$ cat src/rtl/pipeline_pkg.sv
// -----------------------------------------------------------------------------
// pipeline_pkg
// Shared definitions for the 5-stage MIPS core's hazard/stall control.
//   state_t        : hazard controller state encoding
//   REG_ZERO       : architectural register $0, which is never a real dependency
//   STALL_CNT_MAX  : saturation value of the stall cycle counter
// -----------------------------------------------------------------------------
package pipeline_pkg;

   typedef enum logic [1:0] {
      ST_RUN   = 2'd0,
      ST_LOAD  = 2'd1,
      ST_MEMW  = 2'd2,
      ST_FLUSH = 2'd3
   } state_t;

   localparam logic [4:0] REG_ZERO      = 5'd0;
   localparam logic [7:0] STALL_CNT_MAX = 8'd255;

endpackage

$ cat src/rtl/load_use_detect.sv
// -----------------------------------------------------------------------------
// load_use_detect
// Purely combinational load-use comparator. Flags when the load currently in
// EX writes a register that the instruction in IF/ID reads.
// Ports:
//   i_id_ex_mem_rd  : ID/EX holds a load
//   i_id_ex_rt      : load destination register
//   i_if_id_rs      : rs of the IF/ID instruction
//   i_if_id_rt      : rt of the IF/ID instruction
//   i_if_id_uses_rt : IF/ID instruction actually reads rt
//   o_load_use      : hazard present
// -----------------------------------------------------------------------------
module load_use_detect
   import pipeline_pkg::*;
(
   input  logic       i_id_ex_mem_rd,
   input  logic [4:0] i_id_ex_rt,
   input  logic [4:0] i_if_id_rs,
   input  logic [4:0] i_if_id_rt,
   input  logic       i_if_id_uses_rt,
   output logic       o_load_use
);

   logic w_rs_match;
   logic w_rt_match;

   assign w_rs_match = (i_id_ex_rt == i_if_id_rs);
   assign w_rt_match = i_if_id_uses_rt && (i_id_ex_rt == i_if_id_rt);

   // A load into $0 is discarded by the register file, so it cannot create
   // a dependency even when the register numbers match.
   assign o_load_use = i_id_ex_mem_rd && (i_id_ex_rt != REG_ZERO) &&
                       (w_rs_match || w_rt_match);

endmodule

$ cat src/rtl/hazard_stall_ctrl.sv
// -----------------------------------------------------------------------------
// hazard_stall_ctrl
// Pipeline hazard and stall controller. Outputs are registered on the rising
// edge; the pipeline registers capture on the falling edge.
// Ports:
//   clk, rst_n                 : clock, synchronous active-low reset
//   if_id_rs/rt, if_id_uses_rt : source operands of the IF/ID instruction
//   id_ex_mem_rd, id_ex_rt     : load in EX and its destination
//   ex_mem_req, mem_ready      : data-memory handshake from MEM
//   branch_taken               : branch resolved taken this cycle
//   pc_hold, if_id_hold        : hold PC / IF/ID
//   if_id_flush                : IF/ID loads a NOP
//   ID_EX_enable               : 1 = ID/EX takes a bubble
//   pipe_freeze                : ID/EX, EX/MEM, MEM/WB hold
//   mem_timeout_err            : sticky memory-wait timeout
//   stall_count                : saturating count of non-RUN cycles
// -----------------------------------------------------------------------------
module hazard_stall_ctrl
   import pipeline_pkg::*;
#(
   parameter int MEM_TIMEOUT  = 15,
   parameter int FLUSH_CYCLES = 1
) (
   input  logic       clk,
   input  logic       rst_n,
   input  logic [4:0] if_id_rs,
   input  logic [4:0] if_id_rt,
   input  logic       if_id_uses_rt,
   input  logic       id_ex_mem_rd,
   input  logic [4:0] id_ex_rt,
   input  logic       ex_mem_req,
   input  logic       mem_ready,
   input  logic       branch_taken,
   output logic       pc_hold,
   output logic       if_id_hold,
   output logic       if_id_flush,
   output logic       ID_EX_enable,
   output logic       pipe_freeze,
   output logic       mem_timeout_err,
   output logic [7:0] stall_count
);

   localparam logic [7:0] TIMEOUT_LIMIT = 8'(MEM_TIMEOUT);
   localparam logic [1:0] FLUSH_LIMIT   = 2'(FLUSH_CYCLES);

   state_t     r_state,          w_state_nxt;
   logic [7:0] r_wait_cnt,       w_wait_cnt_nxt;
   logic [1:0] r_flush_cnt,      w_flush_cnt_nxt;
   logic       r_branch_pending, w_branch_pending_nxt;
   logic       r_err,            w_err_nxt;
   logic       r_pc_hold,        w_pc_hold_nxt;
   logic       r_if_id_hold,     w_if_id_hold_nxt;
   logic       r_if_id_flush,    w_if_id_flush_nxt;
   logic       r_id_ex_bubble,   w_id_ex_bubble_nxt;
   logic       r_freeze,         w_freeze_nxt;
   logic [7:0] r_stall_cnt;

   logic w_load_use;
   logic w_mem_stall;

   load_use_detect u_load_use_detect (
      .i_id_ex_mem_rd  (id_ex_mem_rd),
      .i_id_ex_rt      (id_ex_rt),
      .i_if_id_rs      (if_id_rs),
      .i_if_id_rt      (if_id_rt),
      .i_if_id_uses_rt (if_id_uses_rt),
      .o_load_use      (w_load_use)
   );

   assign w_mem_stall = ex_mem_req && !mem_ready;

   always_comb begin
      // NOTE: every signal gets a default before the case so no path leaves
      // one unassigned; otherwise synthesis infers a latch.
      w_state_nxt          = r_state;
      w_wait_cnt_nxt       = r_wait_cnt;
      w_flush_cnt_nxt      = r_flush_cnt;
      w_branch_pending_nxt = r_branch_pending;
      w_err_nxt            = r_err;
      w_pc_hold_nxt        = 1'b0;
      w_if_id_hold_nxt     = 1'b0;
      w_if_id_flush_nxt    = 1'b0;
      w_id_ex_bubble_nxt   = 1'b0;
      w_freeze_nxt         = 1'b0;

      unique case (r_state)
         ST_RUN: begin
            if (w_mem_stall) begin
               w_state_nxt      = ST_MEMW;
               w_pc_hold_nxt    = 1'b1;
               w_if_id_hold_nxt = 1'b1;
               w_freeze_nxt     = 1'b1;
               w_wait_cnt_nxt   = 8'd1;
               // The branch is remembered and its flush replayed once the
               // memory access completes.
               if (branch_taken) w_branch_pending_nxt = 1'b1;
            end else if (branch_taken) begin
               // Any load-use partner is in the discarded shadow of the branch.
               w_state_nxt        = ST_FLUSH;
               w_if_id_flush_nxt  = 1'b1;
               w_id_ex_bubble_nxt = 1'b1;
               w_flush_cnt_nxt    = 2'd1;
            end else if (w_load_use) begin
               w_state_nxt        = ST_LOAD;
               w_pc_hold_nxt      = 1'b1;
               w_if_id_hold_nxt   = 1'b1;
               w_id_ex_bubble_nxt = 1'b1;
            end
         end

         // The load has moved on to MEM, so a single bubble resolves it.
         ST_LOAD: w_state_nxt = ST_RUN;

         ST_MEMW: begin
            if (mem_ready) begin
               if (r_branch_pending) begin
                  w_state_nxt          = ST_FLUSH;
                  w_branch_pending_nxt = 1'b0;
                  w_if_id_flush_nxt    = 1'b1;
                  w_id_ex_bubble_nxt   = 1'b1;
                  w_flush_cnt_nxt      = 2'd1;
               end else begin
                  w_state_nxt = ST_RUN;
               end
            end else if (r_wait_cnt == TIMEOUT_LIMIT) begin
               // Abandon the access; a stale pending branch must not fire later.
               w_state_nxt          = ST_RUN;
               w_err_nxt            = 1'b1;
               w_branch_pending_nxt = 1'b0;
            end else begin
               w_wait_cnt_nxt   = r_wait_cnt + 8'd1;
               w_pc_hold_nxt    = 1'b1;
               w_if_id_hold_nxt = 1'b1;
               w_freeze_nxt     = 1'b1;
            end
         end

         ST_FLUSH: begin
            if (w_mem_stall) begin
               // Freeze takes over; the flush restarts once memory is ready.
               w_state_nxt          = ST_MEMW;
               w_branch_pending_nxt = 1'b1;
               w_flush_cnt_nxt      = 2'd1;
               w_wait_cnt_nxt       = 8'd1;
               w_pc_hold_nxt        = 1'b1;
               w_if_id_hold_nxt     = 1'b1;
               w_freeze_nxt         = 1'b1;
            end else if (r_flush_cnt < FLUSH_LIMIT) begin
               w_flush_cnt_nxt    = r_flush_cnt + 2'd1;
               w_if_id_flush_nxt  = 1'b1;
               w_id_ex_bubble_nxt = 1'b1;
            end else begin
               w_state_nxt = ST_RUN;
            end
         end

         default: w_state_nxt = ST_RUN;
      endcase
   end

   // NOTE: sequential state uses non-blocking assignments so every register
   // samples the pre-edge values, independent of statement order.
   always_ff @(posedge clk) begin
      if (!rst_n) begin
         r_state          <= ST_RUN;
         r_wait_cnt       <= 8'd0;
         r_flush_cnt      <= 2'd0;
         r_branch_pending <= 1'b0;
         r_err            <= 1'b0;
         r_pc_hold        <= 1'b0;
         r_if_id_hold     <= 1'b0;
         r_if_id_flush    <= 1'b0;
         r_id_ex_bubble   <= 1'b0;
         r_freeze         <= 1'b0;
         r_stall_cnt      <= 8'd0;
      end else begin
         r_state          <= w_state_nxt;
         r_wait_cnt       <= w_wait_cnt_nxt;
         r_flush_cnt      <= w_flush_cnt_nxt;
         r_branch_pending <= w_branch_pending_nxt;
         r_err            <= w_err_nxt;
         r_pc_hold        <= w_pc_hold_nxt;
         r_if_id_hold     <= w_if_id_hold_nxt;
         r_if_id_flush    <= w_if_id_flush_nxt;
         r_id_ex_bubble   <= w_id_ex_bubble_nxt;
         r_freeze         <= w_freeze_nxt;
         if ((r_state != ST_RUN) && (r_stall_cnt != STALL_CNT_MAX))
            r_stall_cnt <= r_stall_cnt + 8'd1;
      end
   end

   assign pc_hold         = r_pc_hold;
   assign if_id_hold      = r_if_id_hold;
   assign if_id_flush     = r_if_id_flush;
   assign ID_EX_enable    = r_id_ex_bubble;
   assign pipe_freeze     = r_freeze;
   assign mem_timeout_err = r_err;
   assign stall_count     = r_stall_cnt;

endmodule

$ cat config.mk
export PLATFORM = ihp-sg13g2
export DESIGN_NAME = hazard_stall_ctrl
export DESIGN_NICKNAME = d
export VERILOG_FILES = /design/src/rtl/pipeline_pkg.sv /design/src/rtl/load_use_detect.sv /design/src/rtl/hazard_stall_ctrl.sv
export SDC_FILE = /design/constraint.sdc
export NUM_CORES = 1
export LEC_CHECK = 0
export CAP_MARGIN = 20
export CELL_PAD_IN_SITES_DETAIL_PLACEMENT = 0
export CELL_PAD_IN_SITES_GLOBAL_PLACEMENT = 2
export CORE_MARGIN = 20
export CORE_UTILIZATION = 40
export DETAILED_ROUTE_END_ITERATION = 7
export DONT_BUFFER_PORTS = 1
export HOLD_SLACK_MARGIN = 0.15
export PLACE_DENSITY_LB_ADDON = 0.1
export SLEW_MARGIN = 5
export SYNTH_ARGS = -nofsm -noshare
export SYNTH_HDL_FRONTEND = slang
export SYNTH_HIERARCHICAL = 1
export SYNTH_SLANG_ARGS = --single-unit
$ cat constraint.sdc
create_clock -name clk -period 1.1 [get_ports clk]
set_input_delay 0 -clock clk [delete_from_list [all_inputs] [get_ports clk]]
set_output_delay 0 -clock clk [all_outputs]
set_load 0.01 [all_outputs]
==> flow_summary.yaml, run 1 <==
status:
  status: "completed"
logic_synthesis:
  synthesis.area_sq_um: 2740
  syn_inst: 170
  synth_seq_cells: 26
  synth_cell_type_count: 37
  ys_warn_count: 4
  yosys_most_used_dff: "dfrbpq_1"
  avgSynthCellArea_sq_um: 16.1
  ys_seq_area_frac: 0.465
cells_and_area:
  drive_gt1_frac: 0.0922
  nFillCells: 419
  seqCellArea_sq_um: 1280
  final_cell_mix: "tiehi (26), dfrbpq_1 (25), a21oi_1 (17), nor2_1 (15)"
  final_common_cell: "tiehi"
  nNetsFinal: 239
  antenna_cells: 0
  multi_input_area_sq_um: 1350
  instances_no_fill: 217
  area_delta_synth_final_pct: 15.5
critical_path:
  cp_max_fo: 7
  start_kind: "input port"
  slowest_stage: "dlygate4sd3_1"
  arrival_ns: 1.11
  max_stage_delay_ns: 0.46
  cp_top_family: "buffers and inverters"
  crit_type: "in -> reg"
  rrSetupSlack_ns: 0.08
  r2r_end: "if_id_hold$_SDFF_PN0_"
  cp_data_required_time_ns: 1.18
  reg2reg_depth: 4
  path_cells: "dlygate4sd3_1, inv_1, buf_1, buf_1, nor2_1, mux2_1"
  timing.rr.start: "r_wait_cnt[0]$_SDFFE_PN0P_"
  crit_buf_inv: 4
  crit_top_cell: "buf_1"
  critPathCaptureType: "flip-flop"
timing:
  worst_slew_pin_slew_ns: 0.251
  fin_hold_ws_ns: 0.146
  hold_viol_final: 0
  layout_min_cycle_time_ns: 1.03
  fmax_mhz: 973
  skew_ns: 0.00880
  rsz0062_at_grt: "false"
  slew_headroom: 0.900
  post-route-period-util: 0.935
  fanout_violations: 0
  fin_tns_setup_ns: 0
  setup_viol: 0
  final_max_slew_viol_count: 0
global_routing:
  grt_pass1_wl_um: 8140
  grt_max_degree: 9
  grt_pass1_vias: 1304
  grt.overflow.total: 0
  gr-usage-all-layers: 0.0477
  antenna_found_initial: 0
clocking:
  clk_pin_slew_ns: 0.05
  cts_tree: "built"
  htreeDepth: 2
  clock_latency_ns: 0.20
  root_buffer: "buf_4"
  cts_buffer_depth: 2
  cts_sinks: 26
  cts_made_buffers: 5
floorplan:
  fp.dieW_um: 123
  die_area_sq_um: 15100
  design.core.area_sq_um: 6550
  n_tap_cell: 0
  die_y_um: 123
  ios: 36
  initial_utilization: 0.418
  std_cell_rows: 21
route:
  drtIter0Drc: 75
  wl_per_cell_um: 22.7
  vias_per_cell: 5.84
  num_vias: 1268
  antenna_left: 0
  totalWireLength_um: 4930
  drc_errors: 0
  dr.pass1.iters: 4
job:
  cap_violations: 0
placed_design:
  hpwl_um: 4040
  routabilityCongestion: 0.618
  io_buffers: 0
  place_inst: 198
power_and_ir_drop:
  p_switching_uw: 335
  p_per_area_nw_per_um2: 604
  combinationalPowerShare: 0.093
  power.internal_mw: 1.58
  power_frac_clock: 0.198
  irDropWorstVdd_v: 0.00451
  swShare: 0.175
  power.share.sequential: 0.709
  power.leakage_nw: 216
hold_path:
  hold_class: "in -> reg"
  holdPathEnd: "r_state[0]$_SDFFE_PN0P_"
  min_path_cells: 4
  min_from: "if_id_uses_rt"
-- how the worst max path moves through the flow --
| stage | startpoint | end | slack (ns) | depth (start not counted) |
|---|---|---|---|---|
| after detailed placement | r_wait_cnt[4]$_SDFFE_PN0P_ | if_id_hold$_SDFF_PN0_ | 0.05 | 4 |
| after CTS | mem_ready | if_id_flush$_SDFF_PN0_ | 0.02 | 5 |
| after global routing | rst_n | stall_count[4]$_SDFFE_PN0P_ | 0.006 | 6 |
| after global placement | r_wait_cnt[4]$_SDFFE_PN0P_ | r_state[1]$_SDFFE_PN0P_ | 0.05 | 4 |
| final | rst_n | stall_count[4]$_SDFFE_PN0P_ | 0.07 | 6 |
| after floorplan | r_state[1]$_SDFFE_PN0P_ | r_wait_cnt[1]$_SDFFE_PN0P_ | 0.19 | 6 |
-- metal layers --
metal,routed length (um),vias up,track usage
Metal5,0,-,0
Metal4,164,0,0
Metal3,2370,32,0.0826
Metal2,2400,547,0.112
Metal1,-,689,-
-- cell type report --
class,count,share of cell area
inverter,11,0.0189
multi-input combinational,127,0.427
clock buffer,5,0.0229
sequential,26,0.403
timing repair buffer,20,0.0653
tie,26,0.0596
clock inverter,2,0.00344
-- cells in the mapped netlist, types with 3 or more instances --
| cell type | n | area (sq um) |
|---|---|---|
| nand3_1 | 7 | 63.5 |
| and2_1 | 5 | 45.4 |
| xor2_1 | 7 | 102 |
| a21oi_1 | 18 | 163 |
| o21ai_1 | 9 | 81.6 |
| inv_1 | 11 | 59.9 |
| nand4_1 | 3 | 32.7 |
| nor4_1 | 5 | 54.4 |
| xnor2_1 | 5 | 72.6 |
| nor3_1 | 13 | 118 |
| nand2_1 | 9 | 65.3 |
| nor2_1 | 15 | 109 |
| or2_2 | 3 | 32.7 |
| nand2b_1 | 3 | 27.2 |
| a221oi_1 | 4 | 58.1 |
| mux2_1 | 4 | 72.6 |
| dfrbpq_1 | 26 | 1270 |
-- cells by family after synthesis --
kind of cell,count (synthesis),share of synthesized area
simple gates,78,0.279
compound gates,33,0.119
flops,26,0.465
buf+inv,16,0.0443
xor+xnor,12,0.0635
mux,4,0.0265
other cells,1,0.00265
-- what timing repair did --
action                                  in CTS  in global routing
hold buffers                                 7                  0
setup buffers                                0                  5
endpoints found under the setup margin       0                  9
gates resized for setup                      0                  4
hold endpoints to repair                    21                  0
-- stage by stage --
stage               cell area, sq um  utilization  setup slack [ns]  power, mW
floorplan                       2920            -             0.188       1.50
global placement                2920        0.445            0.0501       1.52
detailed placement              2920        0.445            0.0487       1.52
CTS                             3120        0.476            0.0228       1.92
global route                    3170        0.483           0.00561       2.00
finish                          3170        0.483            0.0720       1.91
-- flip-flops by register name (all words and copies together), names as in the netlist --
signal	cells
ID_EX_enable	1
r_branch_pending	1
r_flush_cnt	2
if_id_hold	1
r_wait_cnt	8
mem_timeout_err	1
stall_count	8
r_state	2
if_id_flush	1
pipe_freeze	1
-- tightest hold or removal path: stages --
cell,delay (ns)
nand3_1,0.03
a21oi_2,0.07
o21ai_1,0.12
a221oi_1,0.08
-- power by group through the flow --
stage	clock network, mW	registers, mW	logic [mW]
global route	0.435	1.36	0.203
detailed placement	0	1.37	0.148
finish	0.379	1.36	0.177
CTS	0.399	1.35	0.170
floorplan	0	1.36	0.135
global placement	0	1.37	0.146
Note: power is estimated with default switching activity, not from simulation.
==> inputs of run 2 (changes only) <==
PLACE_DENSITY = 0.8   (was not set)
PLACE_DENSITY_LB_ADDON = not set   (was 0.1)
==> flow_summary.yaml, run 2 (synthesized netlist as in run 1, its figures left out) <==
placed_design:
  routabilityCongestion: 0.640
  dpl_cell_area_sq_um: 2930
  hpwl_um: 4060
  io_buffers: 0
cells_and_area:
  nFillCells: 392
  antenna_cells: 0
  final_cell_mix: "tiehi (26), dfrbpq_1 (24), a21oi_1 (17), nor2_1 (14)"
  seqCellArea_sq_um: 1280
  area_delta_synth_final_pct: 14.6
  drive_gt1_frac: 0.0981
  design_area_sq_um: 3140
  final_common_cell: "tiehi"
  nNetsFinal: 236
  multi_input_area_sq_um: 1350
  post-route-util: 0.480
floorplan:
  fp.dieW_um: 123
  die_area_sq_um: 15100
  initial_utilization: 0.418
  n_tap_cell: 0
  ios: 36
  die_y_um: 123
  std_cell_rows: 21
  design.core.area_sq_um: 6550
clocking:
  clk_pin_slew_ns: 0.05
  cts_buffer_depth: 2
  root_buffer: "buf_4"
  cts_made_buffers: 5
  cts_tree: "built"
  clock_latency_ns: 0.20
  htreeDepth: 2
  cts_sinks: 26
critical_path:
  critPathCaptureType: "flip-flop"
  crit_path_start: "id_ex_mem_rd"
  reg2reg_depth: 4
  r2r_end: "if_id_hold$_SDFF_PN0_"
  start_kind: "input port"
  crit_type: "in -> reg"
  cp_data_required_time_ns: 1.16
  cp_max_fo: 2
  rrSetupSlack_ns: 0.09
  timing.rr.start: "r_wait_cnt[0]$_SDFFE_PN0P_"
  arrival_ns: 1.14
route:
  dr_wl_metal3_um: 2330
  top_layer: "Metal5"
  drtIter0Drc: 98
  totalWireLength_um: 5110
  wl_metal4_um: 172
  dr.pass1.iters: 6
  drc_errors: 0
  wl_metal2_um: 2590
  num_vias: 1255
  antenna_left: 0
  vias_per_cell: 5.86
  wl_per_cell_um: 23.9
timing:
  fanout_violations: 0
  setup_viol: 0
  hold_viol_final: 0
  post-route-period-util: 0.977
  worst_slew_pin_slew_ns: 0.258
  fin_tns_setup_ns: 0
  layout_min_cycle_time_ns: 1.07
  final_max_slew_viol_count: 0
  slew_headroom: 0.897
  rsz0062_at_grt: "false"
  skew_ns: 0.00547
  fmax_mhz: 930
status:
  status: "completed"
global_routing:
  antenna_found_initial: 0
  grt_max_degree: 9
  gr-usage-all-layers: 0.0500
  grt_pass1_wl_um: 8470
  grt.overflow.total: 0
  grt_pass1_vias: 1316
power_and_ir_drop:
  irDropWorstVdd_v: 0.00576
  power.leakage_nw: 223
  p_per_area_nw_per_um2: 608
hold_path:
  min_path_cells: 4
  min_from: "if_id_uses_rt"
  holdPathEnd: "r_state[0]$_SDFFE_PN0P_"
  hold_class: "in -> reg"
job:
  cap_violations: 0
[run 2: cell count changes in the layout (fill, tap and decap cells not counted), sizes merged]
cell | previous run | this run
buf | 18 | 15
[run 2: worst max path at each step]
stage | depth (start not counted) | to
final | 6 | if_id_hold$_SDFF_PN0_
after global routing | 4 | ID_EX_enable$_SDFF_PN0_
after CTS | 6 | r_branch_pending$_SDFFE_PN0P_
after detailed placement | 4 | r_wait_cnt[1]$_SDFFE_PN0P_
after global placement | 4 | if_id_hold$_SDFF_PN0_
after floorplan | 6 | r_wait_cnt[1]$_SDFFE_PN0P_
[run 2: area by class of cell]
cell class	count	area share
Clock buffer	5	0.0231
Clock inverter	2	0.00346
Inverter	11	0.0191
Multi-Input combinational cell	127	0.429
Sequential cell	26	0.406
Tie cell	26	0.0600
Timing Repair Buffer	17	0.0589
[run 2: through the flow]
step	worst slack [ns]	hold slack (ns)	std cells	power [mW]
2_1_floorplan	0.188	0.0871	195	1.50
3_3_place_gp	0.0574	0.0926	199	1.52
3_5_place_dp	0.0751	0.0967	199	1.53
4_1_cts	0.0106	0.162	213	1.92
5_1_grt	0.00928	0.183	214	1.99
6_report	0.0253	0.179	214	1.91
[run 2: report_power, final]
group	total [mW]	internal [mW]	switching (mW)
sequential	1.36	1.33	0.0289
clock	0.378	0.174	0.204
combinational	0.174	0.0710	0.103
total	1.91	1.57	0.335
[run 2: repair_timing]
| item | CTS | global route |
|---|---|---|
| hold buffers | 7 | 1 |
| endpoints found under the setup margin | 0 | 9 |
| gates resized for setup | 0 | 5 |
| endpoints found under the hold margin | 26 | 3 |
| setup buffers | 0 | 1 |
[run 2: critical path, cell delays in order]
cell and delay (ns):
dlygate4sd3_1 0.35, o21ai_1 0.05, a21oi_1 0.13, dlygate4sd3_1 0.42, nand3_1 0.09, a21oi_1 0.10
[run 2: layer usage]
layer | global-route usage | vias up
Metal3 | 0.0787 | 34
Metal1 | - | 684
Metal4 | 0 | 5
Metal5 | 0 | -
Metal2 | 0.127 | 532
==> inputs of run 3 (changes only) <==
CELL_PAD_IN_SITES_DETAIL_PLACEMENT = 1   (was 0)
CELL_PAD_IN_SITES_GLOBAL_PLACEMENT = 1   (was 2)
CORE_UTILIZATION = 48   (was 40)
PLACE_DENSITY = 0.79   (was 0.8)
==> flow_summary.yaml, run 3 (synthesized netlist as in run 1, its figures left out) <==
power_and_ir_drop:
  power.internal_mw: 1.58
  p_per_area_nw_per_um2: 607
  power_frac_clock: 0.198
  p_switching_uw: 342
  irDropWorstVdd_v: 0.00384
  combinationalPowerShare: 0.095
  power.leakage_nw: 133
  swShare: 0.178
  power.share.sequential: 0.707
floorplan:
  fp.dieW_um: 116
  initial_utilization: 0.507
  die_area_sq_um: 13400
  n_tap_cell: 0
  design.core.area_sq_um: 5410
  std_cell_rows: 19
  ios: 36
  die_y_um: 116
critical_path:
  arrival_ns: 1.12
  crit_type: "reg -> reg"
  cp_data_required_time_ns: 1.17
  critPathCaptureType: "flip-flop"
  cp_max_fo: 6
  timing.rr.start: "r_wait_cnt[5]$_SDFFE_PN0P_"
  start_kind: "flip-flop"
  reg2reg_depth: 4
  timing.critical_path.to: "r_state[1]$_SDFFE_PN0P_"
  crit_path_start: "r_wait_cnt[5]$_SDFFE_PN0P_"
  rrSetupSlack_ns: 0.06
  r2r_end: "r_state[1]$_SDFFE_PN0P_"
cells_and_area:
  final_cell_mix: "tiehi (26), dfrbpq_1 (25), a21oi_1 (17), nor2_1 (15), nor3_1 (13)"
  post-route-util: 0.583
  multi_input_area_sq_um: 1350
  seqCellArea_sq_um: 1280
  nFillCells: 364
  drive_gt1_frac: 0.0972
  area_delta_synth_final_pct: 15.2
  antenna_cells: 0
  instances_no_fill: 216
  final_common_cell: "tiehi"
  nNetsFinal: 238
route:
  antenna_left: 0
  totalWireLength_um: 5650
  wl_per_cell_um: 26.2
  num_vias: 1320
  drc_errors: 0
  drtIter0Drc: 61
  dr.pass1.iters: 4
  vias_per_cell: 6.11
  dr_wl_metal3_um: 2470
  wl_metal4_um: 131
  wl_metal2_um: 3050
placed_design:
  routabilityCongestion: 0.630
  hpwl_um: 4380
  io_buffers: 0
  place_inst: 198
timing:
  final_max_slew_viol_count: 0
  fmax_mhz: 957
  worst_slew_pin_slew_ns: 0.271
  layout_min_cycle_time_ns: 1.04
  setup_viol: 0
  slew_headroom: 0.892
  fanout_violations: 0
  post-route-period-util: 0.950
  fin_tns_setup_ns: 0
  skew_ns: 0.00492
  hold_viol_final: 0
global_routing:
  grt_max_degree: 9
  gr-usage-all-layers: 0.0599
  grt_pass1_wl_um: 9080
  antenna_found_initial: 0
  grt_pass1_vias: 1369
  grt.overflow.total: 0
clocking:
  clk_pin_slew_ns: 0.05
  cts_buffer_depth: 2
  clock_latency_ns: 0.20
  htreeDepth: 2
  cts_sinks: 26
  cts_tree: "built"
  cts_made_buffers: 5
  root_buffer: "buf_4"
hold_path:
  hold_class: "in -> reg"
job:
  cap_violations: 0
status:
  status: "completed"
## run 3: through the flow
stage | hold WS [ns] | power (mW) | setup WS (ns) | instance area (sq um)
final | 0.164 | 1.92 | 0.0555 | 3160
after global routing | 0.173 | 1.98 | -0.0140 | 3160
after CTS | 0.166 | 1.92 | 0.0189 | 3120
after detailed placement | 0.0954 | 1.52 | 0.0355 | 2920
after global placement | 0.0927 | 1.52 | 0.0950 | 2920
after floorplan | 0.0871 | 1.50 | 0.188 | 2920
## run 3: power by group through the flow
stage	logic (mW)	clock network (mW)	registers (mW)
after floorplan	0.135	0	1.36
after global placement	0.142	0	1.37
after detailed placement	0.149	0	1.37
after CTS	0.169	0.393	1.36
after global routing	0.203	0.422	1.36
final	0.181	0.379	1.36
## run 3: layout make-up
cell class              count  area share
flip-flops and latches     26       0.404
repair buffers             19      0.0638
clock buffers               5      0.0230
clock inverters             2     0.00345
multi-input cells         127       0.426
tie cells                  26      0.0598
inverters                  11      0.0195
## run 3: critical path, cell delays in order (launching register included)
cell,delay [ns]
dfrbpq_1,0.22
nor4_2,0.23
nand2_2,0.16
a22oi_1,0.21
a21oi_1,0.11
## run 3: repair_timing
| action | CTS | global route |
|---|---|---|
| setup buffers | 0 | 4 |
| resized for setup | 0 | 4 |
| endpoints found under the hold margin | 21 | 2 |
| hold buffers | 7 | 1 |
| setup endpoints to repair | 0 | 10 |
## run 3: how the worst min path moves through the flow
stage	startpoint	end	cells past startpoint
3_3_place_gp	rst_n	stall_count[1]$_SDFFE_PN0P_	2
5_1_grt	if_id_uses_rt	r_state[0]$_SDFFE_PN0P_	4
2_1_floorplan	rst_n	stall_count[0]$_SDFFE_PN0P_	2
4_1_cts	if_id_uses_rt	r_state[0]$_SDFFE_PN0P_	4
3_5_place_dp	rst_n	stall_count[0]$_SDFFE_PN0P_	2
6_report	if_id_uses_rt	r_state[0]$_SDFFE_PN0P_	4
## run 3: metal layers
metal | track usage | up-vias | part of all wire
Metal3 | 0.0911 | 27 | 0.44
Metal2 | 0.157 | 608 | 0.54
Metal1 | - | 685 | -
Metal4 | 0 | 0 | 0.023
Metal5 | 0 | - | 0
